File: config.mk
export PLATFORM = asap7
export DESIGN_NAME = ltpi_smbus_channel_arbiter
export DESIGN_NICKNAME = d
export VERILOG_FILES = /design/src/rtl/ltpi_smbus_arb_pkg.sv /design/src/rtl/ltpi_rr_select.sv /design/src/rtl/ltpi_smbus_channel_arbiter.sv
export SDC_FILE = /design/constraint.sdc
export NUM_CORES = 1
export LEC_CHECK = 0
export BUFFER_PORTS_ARGS = -buffer_cell BUFx4_ASAP7_75t_R
export CORE_ASPECT_RATIO = 0.9
export CORE_MARGIN = 2
export CORE_UTILIZATION = 33
export CORNER = BC
export CTS_CLUSTER_SIZE = 10
export DETAILED_ROUTE_END_ITERATION = 16
export PLACE_DENSITY = 0.62
export SLEW_MARGIN = 20
export SYNTH_ARGS = -nofsm -noshare
export SYNTH_HDL_FRONTEND = slang
export SYNTH_SLANG_ARGS = --single-unit
File: constraint.sdc
# times in ps, capacitances in fF
create_clock -name clk -period 170 [get_ports clk]
set_input_delay 17 -clock clk [delete_from_list [all_inputs] [get_ports clk]]
set_output_delay 17 -clock clk [all_outputs]
set_load 5 [all_outputs]
File: src/rtl/ltpi_smbus_arb_pkg.sv
// Shared types and defaults for the LTPI SMBus channel arbiter.
// Holds the sequencer state encoding and the default timing constants.
package ltpi_smbus_arb_pkg;

    typedef enum logic [1:0] {
        IDLE    = 2'd0,
        GRANT   = 2'd1,
        ACTIVE  = 2'd2,
        RELEASE = 2'd3
    } arb_state_e;

    localparam int DEF_BUS_FREE_CYCLES = 16;
    localparam int DEF_TIMEOUT_CYCLES  = 4096;

endpackage

File: src/rtl/ltpi_rr_select.sv
// Combinational round-robin pick: first set request bit at or above rr_ptr,
// wrapping to the lowest set bit when nothing at or above the pointer is pending.
module ltpi_rr_select #(
    parameter int NUM_REQ = 4
) (
    input  logic [NUM_REQ-1:0]         req,
    input  logic [$clog2(NUM_REQ)-1:0] rr_ptr,
    output logic [NUM_REQ-1:0]         sel_onehot,
    output logic [$clog2(NUM_REQ)-1:0] sel_idx,
    output logic                       any_valid
);

    localparam int IDX_W = $clog2(NUM_REQ);

    logic [NUM_REQ-1:0] upper_req;
    logic [NUM_REQ-1:0] pick_req;

    for (genvar gi = 0; gi < NUM_REQ; gi++) begin : g_upper
        assign upper_req[gi] = req[gi] & (IDX_W'(gi) >= rr_ptr);
    end

    // Requests at or above the pointer take priority; otherwise wrap around.
    assign pick_req  = (|upper_req) ? upper_req : req;
    assign any_valid = |req;

    always_comb begin
        sel_idx = '0;
        for (int i = NUM_REQ - 1; i >= 0; i--) begin
            if (pick_req[i]) begin
                sel_idx = IDX_W'(i);
            end
        end
    end

    assign sel_onehot = any_valid ? (NUM_REQ'(1) << sel_idx) : '0;

endmodule

File: src/rtl/ltpi_smbus_channel_arbiter.sv
// Round-robin arbiter/sequencer sharing one LTPI SMBus relay engine among NUM_REQ requesters.
// Optional watchdog abort is built when LTPI_SMBUS_ARB_TIMEOUT_EN is defined.
module ltpi_smbus_channel_arbiter
    import ltpi_smbus_arb_pkg::*;
#(
    parameter int NUM_REQ         = 4,
    parameter int BUS_FREE_CYCLES = DEF_BUS_FREE_CYCLES,
    parameter int TIMEOUT_CYCLES  = DEF_TIMEOUT_CYCLES
) (
    input  logic                       clk,
    input  logic                       reset,
    input  logic [NUM_REQ-1:0]         req,
    output logic [NUM_REQ-1:0]         grant,
    output logic [$clog2(NUM_REQ)-1:0] grant_id,
    output logic                       eng_start,
    input  logic                       eng_done,
    output logic                       eng_abort,
    output logic                       timeout_err,
    output logic                       busy
);

    localparam int IDX_W = $clog2(NUM_REQ);
    localparam int BF_W  = $clog2(BUS_FREE_CYCLES + 1);
    localparam logic [BF_W-1:0]  BF_LAST  = BF_W'(BUS_FREE_CYCLES - 1);
    localparam logic [IDX_W-1:0] IDX_LAST = IDX_W'(NUM_REQ - 1);

    if (NUM_REQ < 2 || NUM_REQ > 8) begin : g_bad_num_req
        $error("NUM_REQ must be in 2..8");
    end
    if (BUS_FREE_CYCLES < 1) begin : g_bad_bus_free
        $error("BUS_FREE_CYCLES must be at least 1");
    end
    if (TIMEOUT_CYCLES < 2) begin : g_bad_timeout
        $error("TIMEOUT_CYCLES must be at least 2");
    end

    arb_state_e         state_q, state_d;
    logic [NUM_REQ-1:0] grant_q, grant_d;
    logic [IDX_W-1:0]   grant_id_q, grant_id_d;
    logic [IDX_W-1:0]   rr_ptr_q, rr_ptr_d;
    logic [BF_W-1:0]    bf_cnt_q, bf_cnt_d;
    logic               eng_start_q, eng_start_d;
    logic               busy_q, busy_d;
    logic               timeout_hit;

    logic [NUM_REQ-1:0] sel_onehot;
    logic [IDX_W-1:0]   sel_idx;
    logic               sel_valid;

    ltpi_rr_select #(
        .NUM_REQ (NUM_REQ)
    ) u_rr_select (
        .req        (req),
        .rr_ptr     (rr_ptr_q),
        .sel_onehot (sel_onehot),
        .sel_idx    (sel_idx),
        .any_valid  (sel_valid)
    );

    always_comb begin
        state_d    = state_q;
        grant_d    = grant_q;
        grant_id_d = grant_id_q;
        rr_ptr_d   = rr_ptr_q;
        bf_cnt_d   = bf_cnt_q;
        case (state_q)
            IDLE: begin
                if (sel_valid) begin
                    grant_d    = sel_onehot;
                    grant_id_d = sel_idx;
                    state_d    = GRANT;
                end
            end
            GRANT: begin
                state_d = ACTIVE;
            end
            ACTIVE: begin
                // Grant drops on the same edge that sees completion or timeout.
                if (eng_done || timeout_hit) begin
                    state_d  = RELEASE;
                    grant_d  = '0;
                    bf_cnt_d = '0;
                    rr_ptr_d = (grant_id_q == IDX_LAST) ? '0 : grant_id_q + 1'b1;
                end
            end
            RELEASE: begin
                if (bf_cnt_q == BF_LAST) begin
                    state_d = IDLE;
                end else begin
                    bf_cnt_d = bf_cnt_q + 1'b1;
                end
            end
            default: begin
                state_d = IDLE;
            end
        endcase
        eng_start_d = (state_q == GRANT);
        busy_d      = (state_d != IDLE);
    end

    always_ff @(posedge clk or posedge reset) begin
        if (reset) begin
            state_q     <= IDLE;
            grant_q     <= '0;
            grant_id_q  <= '0;
            rr_ptr_q    <= '0;
            bf_cnt_q    <= '0;
            eng_start_q <= 1'b0;
            busy_q      <= 1'b0;
        end else begin
            state_q     <= state_d;
            grant_q     <= grant_d;
            grant_id_q  <= grant_id_d;
            rr_ptr_q    <= rr_ptr_d;
            bf_cnt_q    <= bf_cnt_d;
            eng_start_q <= eng_start_d;
            busy_q      <= busy_d;
        end
    end

`ifdef LTPI_SMBUS_ARB_TIMEOUT_EN
    localparam int TO_W = $clog2(TIMEOUT_CYCLES + 1);
    localparam logic [TO_W-1:0] TO_LAST = TO_W'(TIMEOUT_CYCLES - 1);
    localparam logic [TO_W-1:0] TO_MAX  = TO_W'(TIMEOUT_CYCLES);

    logic [TO_W-1:0] to_cnt_q, to_cnt_d;
    logic            eng_abort_q, eng_abort_d;

    // Counts ACTIVE cycles already elapsed; the TIMEOUT_CYCLES-th cycle fires the abort.
    always_comb begin
        to_cnt_d = to_cnt_q;
        if (state_q == GRANT) begin
            to_cnt_d = '0;
        end else if (state_q == ACTIVE && to_cnt_q != TO_MAX) begin
            to_cnt_d = to_cnt_q + 1'b1;
        end
    end

    assign timeout_hit = (state_q == ACTIVE) && (to_cnt_q == TO_LAST);
    assign eng_abort_d = timeout_hit && !eng_done;

    always_ff @(posedge clk or posedge reset) begin
        if (reset) begin
            to_cnt_q    <= '0;
            eng_abort_q <= 1'b0;
        end else begin
            to_cnt_q    <= to_cnt_d;
            eng_abort_q <= eng_abort_d;
        end
    end

    assign eng_abort   = eng_abort_q;
    assign timeout_err = eng_abort_q;
`else
    assign timeout_hit = 1'b0;
    assign eng_abort   = 1'b0;
    assign timeout_err = 1'b0;
`endif

    assign grant     = grant_q;
    assign grant_id  = grant_id_q;
    assign eng_start = eng_start_q;
    assign busy      = busy_q;

endmodule
# [After elaboration in Yosys (flattened, before gate mapping)]
# Index checks and enable logic that the tools add are counted.
[op_classes] mux=16 order_cmp=3 n_shift=1 n_reduce_logical=10 bitwise=3 add_sub_neg=2 n_eq_ne=8
[ops] op="2-bit 2-to-1 mux" count=8
[ops] op="5-bit 2-to-1 mux" count=2
[ops] op="5-bit case mux with 2 select lines" count=1
[ops] op="4-bit 2-to-1 mux" count=2
[ops] op="2-bit case mux with 4 select lines" count=1
[ops] op="4-bit case mux with 2 select lines" count=1
[ops] op="4-bit OR reduction" count=2
[ops] op="2-bit equality test (second input constant)" count=3
[ops] op="3-bit AND reduction" count=2
[ops] op="2-bit nonzero test" count=3
[ops] op="5-bit by 1-bit adder with 5-bit output (second input constant)" count=1
[ops] op="5-bit by 4-bit equality test with 1-bit output (second input constant)" count=1
[ops] op="1-bit by 2-bit greater-or-equal comparator with 1-bit output (first input constant)" count=2
[ops] op="2-bit inequality test (second input constant)" count=2
[ops] op="2-bit AND reduction" count=2
[ops] op="1-bit by 2-bit left shift with 4-bit output (first input constant)" count=1
[ops] op="1-bit AND" count=3
[ops] op="3-bit 2-to-1 mux" count=1
[ops] op="2-bit by 1-bit adder with 2-bit output (second input constant)" count=1
[ops] op="2-bit by 1-bit equality test with 1-bit output (second input constant)" count=1
[ops] op="2-bit greater-or-equal comparator (first input constant)" count=1
[ops] op="2-bit logical NOT" count=1
[ops] op="2-bit by 1-bit inequality test with 1-bit output (second input constant)" count=1
[totals] in_bits=7 wordCells=50 reg_bits=17 output_inout_bits=10

# [Depth between registers and ports, before layout]
# Gate-level depths: netlist (run 1).
[logic_depth] word_depth=10 depth_mapped=5 mapped_depth_nobuf=4

# [By module]
# From an unflattened synthesis (run 1), not the netlist that was laid out.
[unflattened] cells_unflattened=116 area_unflattened_um2=16.023
[modules_own_cells] module="ltpi_smbus_channel_arbiter" n_inst=1 area_each_um2=12.320 cells_each=83
[modules_own_cells] module="ltpi_rr_select" n_inst=1 area_each_um2=3.703 cells_each=33

# [Least setup slack after synthesis (run 1)]
# OpenSTA, ideal clock, no wires.
[synth_timing] kind="reg2reg" from="register bf_cnt_q[1]" to="register bf_cnt_q[0]" stages_incl_launch_ff=5 period_less_slack_ps=156.4 required_ps=155.3 t_arrival_ps=141.7 path_slack_ps=13.6 cell_sequence="DFFASRHQNx1 -> OR4x2 -> OAI21x1 -> AND3x1 -> AO21x2"
[synth_via] elab_chain_len=3
[synth_lines] item="from (decl)" line="ltpi_smbus_channel_arbiter.sv:41" rtl="logic [BF_W-1:0] bf_cnt_q, bf_cnt_d;"
[synth_lines] item="from (signal assigned)" line="ltpi_smbus_channel_arbiter.sv:115" rtl="bf_cnt_q <= bf_cnt_d;"
[synth_lines] item="5-bit by 4-bit equality test with 1-bit output" line="ltpi_smbus_channel_arbiter.sv:87" rtl="if (bf_cnt_q == BF_LAST) begin"
[synth_lines] item="2-bit inequality test (no source line)"
[synth_lines] item="3-bit AND reduction (no source line)"
# Every way passes these cells.
# A chain may end at the register's enable or synchronous reset.

# [Worst setup path in the final report (run 1)]
[layout_timing] from="register state_q[0]" to="register grant_q[0], in the netlist grant[0]"
[layout_via] elab_chain_len=3 word_cells_on_any_way=7 classes_between="eq/ne: 3; mux: 1; reduce/logical: 3"
[layout_lines] item="from (decl)" line="ltpi_smbus_channel_arbiter.sv:37" rtl="arb_state_e state_q, state_d;"
[layout_lines] item="from (signal assigned)" line="ltpi_smbus_channel_arbiter.sv:111" rtl="state_q <= state_d;"
[layout_lines] item="2-bit equality test or 2-bit logical NOT (tied branches)" line="ltpi_smbus_channel_arbiter.sv:66" rtl="case (state_q)"
[layout_lines] item="2-bit inequality test (no source line) (tied with other cells)"
[layout_lines] item="3-bit AND reduction (no source line)"
[layout_lines] item="to (signal assigned)" line="ltpi_smbus_channel_arbiter.sv:112" rtl="grant_q <= grant_d;"
[layout_lines] item="to (decl)" line="ltpi_smbus_channel_arbiter.sv:38" rtl="logic [NUM_REQ-1:0] grant_q, grant_d;"
# Several ways; a longest one is shown, not always the timed one.

==> results of run 1 <==
[worst max-delay path by stage]
| stage | endpoint | startpoint | slack, ps |
|---|---|---|---|
| after floorplan | bf_cnt_q[0] | bf_cnt_q[1] | 14 |
| after global placement | grant[3] | state_q[0] | 14 |
| after detailed placement | grant[2] | state_q[0] | 12 |
| after CTS | grant[0] | state_q[0] | 10 |
| after global routing | grant[1] | state_q[0] | 6 |
| final | grant[0] | state_q[0] | 8 |
[per-stage QoR]
step	setup slack, ps	std cells	cell area [um^2]
global route	5.83	174	17.4
CTS	9.67	174	17.4
floorplan	13.6	113	14.3
finish	7.88	174	17.4
detailed placement	12.0	170	17.1
global placement	14.5	170	17.1
[routing by layer]
| metal | vias to the layer above | share of wire, % | track usage [%] |
|---|---|---|---|
| M2 | 513 | 42 | 6.97 |
| M3 | 57 | 46 | 5.30 |
| M1 | 371 | - | - |
| M5 | 0 | 4.8 | 1.55 |
| M4 | 11 | 6.8 | 0.719 |
| M6 | 0 | 0 | 0 |
| M7 | - | 0 | 0 |
[area by class of cell]
class / instances / share of cell area (%)
tie: 19 / 4.79
sequential: 17 / 37.1
timing repair buffer: 18 / 10.3
multi-input combinational: 55 / 34.1
inverter: 19 / 4.96
clock buffer: 4 / 1.68
tap: 42 / 7.06
[logic make-up after synthesis]
logic type	synth area share, %
AOI/OAI and AO/OA	22.8
and+or+nand+nor	19.5
buffers and inverters	8.47
DFF	47.4
other	0.643
xor gates and xnor gates	1.18
[layout by cell type, fill, tap and decap left out]
master,instances
INVx3,1
NOR2x1,7
OR2x2,1
NAND2x1,6
AO21x2,1
OR3x1,1
OR3x2,1
NOR2x2,2
OAI21x1,3
AND3x1,3
OA211x2,5
XNOR2x2,1
AOI211x1,1
OAI22x1,1
TIELOx1,2
OA21x2,4
OR4x1,1
BUFx2,4
AO21x1,5
BUFx4,14
BUFx3,4
AND2x2,2
AOI22x1,1
OA22x2,1
DFFASRHQNx1,17
OR4x2,1
AO32x1,4
AND2x4,2
INVx1,18
TIEHIx1,17
AO221x1,1
[registers in the layout, summed over array words and instances, names as in the netlist]
signal     flops
rr_ptr_q       2
busy           1
state_q        2
grant_id       2
grant          4
bf_cnt_q       5
eng_start      1
[power groups by stage]
stage / clock, mW / combinational (mW) / sequential [mW]
global route: 0.0825 / 0.302 / 0.218
finish: 0.0773 / 0.288 / 0.214
global placement: 0 / 0.287 / 0.218
detailed placement: 0 / 0.287 / 0.219
CTS: 0.0796 / 0.288 / 0.215
floorplan: 0 / 0.227 / 0.220
==> summary.txt, run 1 <==
Routed Antenna Nets = 0
Post-synthesis sequential area ratio = 47.4%
Num ports = 17
VDD IR max = 7820 uV
Leak pwr = 8.88 nW
Detailed placement HPWL = 207 um
Share of cells above drive strength 1 = 33.3%
Cell internal pwr = 0.356 mW
Fin. max-slew vios = 0
Setup-failing EPs final = 0
Worst min path class = in2async
Fin crit period = 162 ps
Die Area = 109 um^2
Critical path's top delay family = flip-flops
Biggest area consumer among synthesized cells = DFFASRHQNx1
Core Area = 38.0 um^2
CTS tree = done
Reg-to-reg setup timing slack = 8 ps
FFs w/ async S/R, synth = 100%
WL M2 = 104 um
Max-cap viol count = 0
Clock root buffer = BUFx2
Post-Syn Area = 13.6 um^2
Max Buffers Root-to-Sink = 2
Cell mode on critical path = AND2x4
Initial core utilization = 35.8%
Final Hold Viols = 0
Largest net degree at the start of global routing = 18
Post-CTS sizing = 0
Commonest cells in the netlist = 18 x INVx1, 17 x DFFASRHQNx1, 7 x NOR2x1
Register Area = 6.44 um^2
Worst slew pin tran = 103 ps
Avg WL per Cell = 1.43 um
Reg2reg end = grant[0]
Endpoint type of the worst setup path = register
Vias in the first global route = 849
Pwr dens = 33400 nW/um^2
Die H = 10.1 um
RSZ-0062 raised after global routing = no
M3 wire length = 114 um
Post-CTS Setup Inserts = 0
Outcome = complete, no violations
First-pass GRT wire length = 406 um
Worst skew pair latency = 32 ps
Final critical-path share of the clock period = 95.4%
Yosys warning total = 1
CTS buffer count = 3
Cell Chain, Critical Path = AND2x4 -> AND2x4 -> NOR2x2 -> AO32x1
Sequential power share = 37.0%
Largest cells by area after synthesis = DFFASRHQNx1 47%, INVx1 5.8%, NOR2x1 4.5%, OA211x2 4.3%, NAND2x1 3.9%
P_sw = 0.224 mW
Multi-input gate area = 5.92 um^2
Drt first pass iters = 3
Mapped Cells = 96
Routed wire length = 249 um
Synth Area per Inst = 0.142 um^2
Initial DRC Count = 4
Fin Clk Skew = 2.29 ps
GPL Wtd Cong = 0.494
Reg-to-reg startpoint = state_q[0]
Yosys cell types = 30
Die width = 10.8 um
M4 routed WL = 17 um
Largest stage delay on the critical path = 65 ps
Ys flop type = DFFASRHQNx1
Tot Pwr = 0.580 mW
CTS H-tree lvls = 1
# hold bufs at CTS = 0
Crit-path max FO = 9
Via density = 5.47
Number of buffers added on ports = 14
Max Freq = 6170 MHz
Area delta synth->final = 27.5%
Slowest CP cell = DFFASRHQNx1
Combinational share of power = 49.7%
Clock power frac = 13.3%
Setup TNS Final = 0 ps
DRC viols = 0
Sink Count = 17
FF+latch count, synth = 17
Worst Path Class, Setup = reg2reg
Switching part of the total = 38.6%
Total grt overflow = 0
Number of buffers and inverters on the critical path = 0
Worst EP required = 190 ps
Nets = 140
Critical Path Source Type = register
Fillers = 198
Row count = 21
Cell depth of the worst setup path = 4
GRT Resource Usage Total = 2.96%
Hold Slack = 9.31 ps
Vias = 952
Clk pin slew, worst setup/hold paths = 21 ps
Slew Limit Headroom = 67.9%
Final Util = 45.7%
Reg2Reg Depth = 4
Count leader, synth = INVx1
Share of the synthesized area in the top cell type = 47.4%
Worst Path Arrival = 182 ps
ANT cells = 0
Power figures use the tool's default switching activity.
==> run 2, diff against run 1 <==
--- a/config.mk
+++ b/config.mk
@@ -8,11 +8,11 @@
 export BUFFER_PORTS_ARGS = -buffer_cell BUFx4_ASAP7_75t_R
 export CORE_ASPECT_RATIO = 0.9
 export CORE_MARGIN = 2
-export CORE_UTILIZATION = 33
+export CORE_UTILIZATION = 49
 export CORNER = BC
 export CTS_CLUSTER_SIZE = 10
 export DETAILED_ROUTE_END_ITERATION = 16
-export PLACE_DENSITY = 0.62
+export PLACE_DENSITY = 0.81
 export SLEW_MARGIN = 20
 export SYNTH_ARGS = -nofsm -noshare
 export SYNTH_HDL_FRONTEND = slang
==> run 2 against run 1 <==
Sequential share of layout area grew 0.38 points. Clock-buffer cell count unchanged. Total power is 0.11% higher. Final area down 1.0%. Sequential power fell by 3%. Utilization grew 23 points. Register-to-register slack hardly changed. Combinational power rose by 3%. Via count is 1.2% lower. Clock skew up 0.36 ps. Largest power group unchanged.
==> summary.txt, run 2 (synthesis results as in run 1) <==
Pwr dens = 33800 nW/um^2 (+1.1%)
Critical Path Source Type = register
Outcome = complete, no violations
DRC viols = 0 (unchanged)
Routed Antenna Nets = 0 (unchanged)
Most frequent cells in the layout = 18 x INVx1, 17 x DFFASRHQNx1, 17 x TIEHIx1
VDD IR max = 14200 uV (+82%)
Largest net degree at the start of global routing = 18 (unchanged)
Register Area = 6.44 um^2 (unchanged)
Die H = 9.00 um (-11%)
RSZ-0062 raised after global routing = no
ANT cells = 0 (unchanged)
Fin crit period = 161 ps (-1.28 ps)
Largest Register = bf_cnt_q
Routed wire length = 241 um (-3.2%)
Worst min path class = in2async
M4 routed WL = 26 um (+53%)
CTS buffer count = 3 (unchanged)
Final critical-path share of the clock period = 94.6% (-0.75 points)
Endpoint type of the worst setup path = register
Final Hold Viols = 0 (unchanged)
Worst EP required = 198 ps (+9 ps)
CTS H-tree lvls = 1 (unchanged)
Share of cells above drive strength 1 = 33.3% (unchanged)
Leak pwr = 8.95 nW (+0.84%)
GPL Wtd Cong = 0.472 (-4.4%)
Core Area = 25.0 um^2 (-34%)
Die width = 9.55 um (-11%)
First-pass GRT wire length = 397 um (-2.2%)
Crit-path max FO = 7 (-2)
Clock root buffer = BUFx2
Max-cap viol count = 0 (unchanged)
Max Freq = 6220 MHz (+0.79%)
Detailed placement HPWL = 206 um (-0.53%)
Clk pin slew, worst setup/hold paths = 21 ps (about the same)
Setup TNS Final = 0 ps (unchanged)
Max FFs per register = 5 (unchanged)
# hold bufs at CTS = 0 (unchanged)
Reg-to-reg startpoint = state_q[1]
Cell depth of the worst setup path = 4 (unchanged)
Row count = 17 (-19%)
Via density = 5.67 (+3.6%)
Commonest non-fill, non-tap cell in the layout = INVx1
Post-CTS sizing = 0 (unchanged)
Fin Clk Skew = 2.65 ps (+0.356 ps)
WL M2 = 93 um (-11%)
Final Util = 68.6% (+23 points)
Worst Path Arrival = 189 ps (+7 ps)
Nets = 140 (unchanged)
Number of buffers added on ports = 14 (unchanged)
Slew Limit Headroom = 68.6% (+0.78 points)
Num ports = 17 (unchanged)
Number of buffers and inverters on the critical path = 1 (+1)
Die Area = 86.0 um^2 (-21%)
Largest stage delay on the critical path = 64 ps (about the same)
Initial DRC Count = 23 (+19)
Fillers = 124 (-37%)
GRT Resource Usage Total = 3.73% (+0.77 points)
Cell Chain, Critical Path = INVx1 -> AND3x1 -> NOR2x2 -> AO32x1
Fin. max-slew vios = 0 (unchanged)
Sink Count = 17 (unchanged)
Critical path's top delay family = flip-flops
Area delta synth->final = 26.3%
Drt first pass iters = 2 (-1)
Initial core utilization = 54.3% (+19 points)
Vias = 941 (-1.2%)
Setup-failing EPs final = 0 (unchanged)
Total grt overflow = 0 (unchanged)
Vias in the first global route = 856 (+0.82%)
Multi-input gate area = 5.92 um^2 (unchanged)
Worst Path Class, Setup = reg2reg
Worst skew pair latency = 33 ps (about the same)
Avg WL per Cell = 1.45 um (+1.5%)
Max Buffers Root-to-Sink = 2 (unchanged)
Reg2Reg Depth = 4 (unchanged)
Reg2reg end = grant[2]
Reg-to-reg setup timing slack = 9 ps (about the same)
Slowest CP cell = DFFASRHQNx1
Tot Pwr = 0.580 mW (+0.11%)
Worst slew pin tran = 100 ps (-2.50 ps)
M3 wire length = 110 um (-3.5%)
CTS tree = done
## run 2: changes by cell type in the layout (fill, tap and decap cells not counted)
cell	before	now
BUFx3	4	3
BUFx6f	0	1
## run 2: worst max path at each step
stage                            from           to  slack (ps)
after CTS                  state_q[0]     grant[2]           4
final                      state_q[1]     grant[2]           9
after global placement     state_q[0]     grant[1]          11
after detailed placement   state_q[0]     grant[2]           9
after floorplan           bf_cnt_q[1]  bf_cnt_q[0]          14
after global routing       state_q[1]     grant[2]           6
## run 2: area by class of cell
class | instances | share of cell area, %
timing repair buffer | 18 | 10.7
clock buffer | 4 | 1.70
inverter | 19 | 5.01
tap | 34 | 5.77
tie | 19 | 4.84
sequential | 17 | 37.5
multi-input combinational | 55 | 34.5
## run 2: worst reg2reg max path, stage delays in order, from the launching register on
cell and delay [ps]:
DFFASRHQNx1 64, INVx1 13, AND3x1 34, NOR2x2 19
AO32x1 27
## run 2: metrics by stage
step                instances  cell area [um^2]  hold slack (ps)  setup slack (ps)
global placement          161              16.7             40.0              10.6
detailed placement        161              16.7             40.0              8.69
floorplan                 113              14.3             25.5              13.6
global route              166              17.2             11.5              5.86
CTS                       165              17.0             9.95              4.31
finish                    166              17.2             9.66              9.16
## run 2: power by group
group | internal [mW] | switching [mW]
clock | 0.0314 | 0.0443
sequential | 0.177 | 0.0307
combinational | 0.150 | 0.147
## run 2: per-layer routing
metal	global-route usage, %	part of all wire (%)
M7	0	0
M6	0	0
M5	1.82	4.6
M4	2.03	11
M3	6.54	46
M2	8.05	39
## run 2: repair_timing
action | CTS | global route
setup buffers | 0 | 1
endpoints found under the setup margin | 0 | 1
hold endpoints to repair | 0 | 0
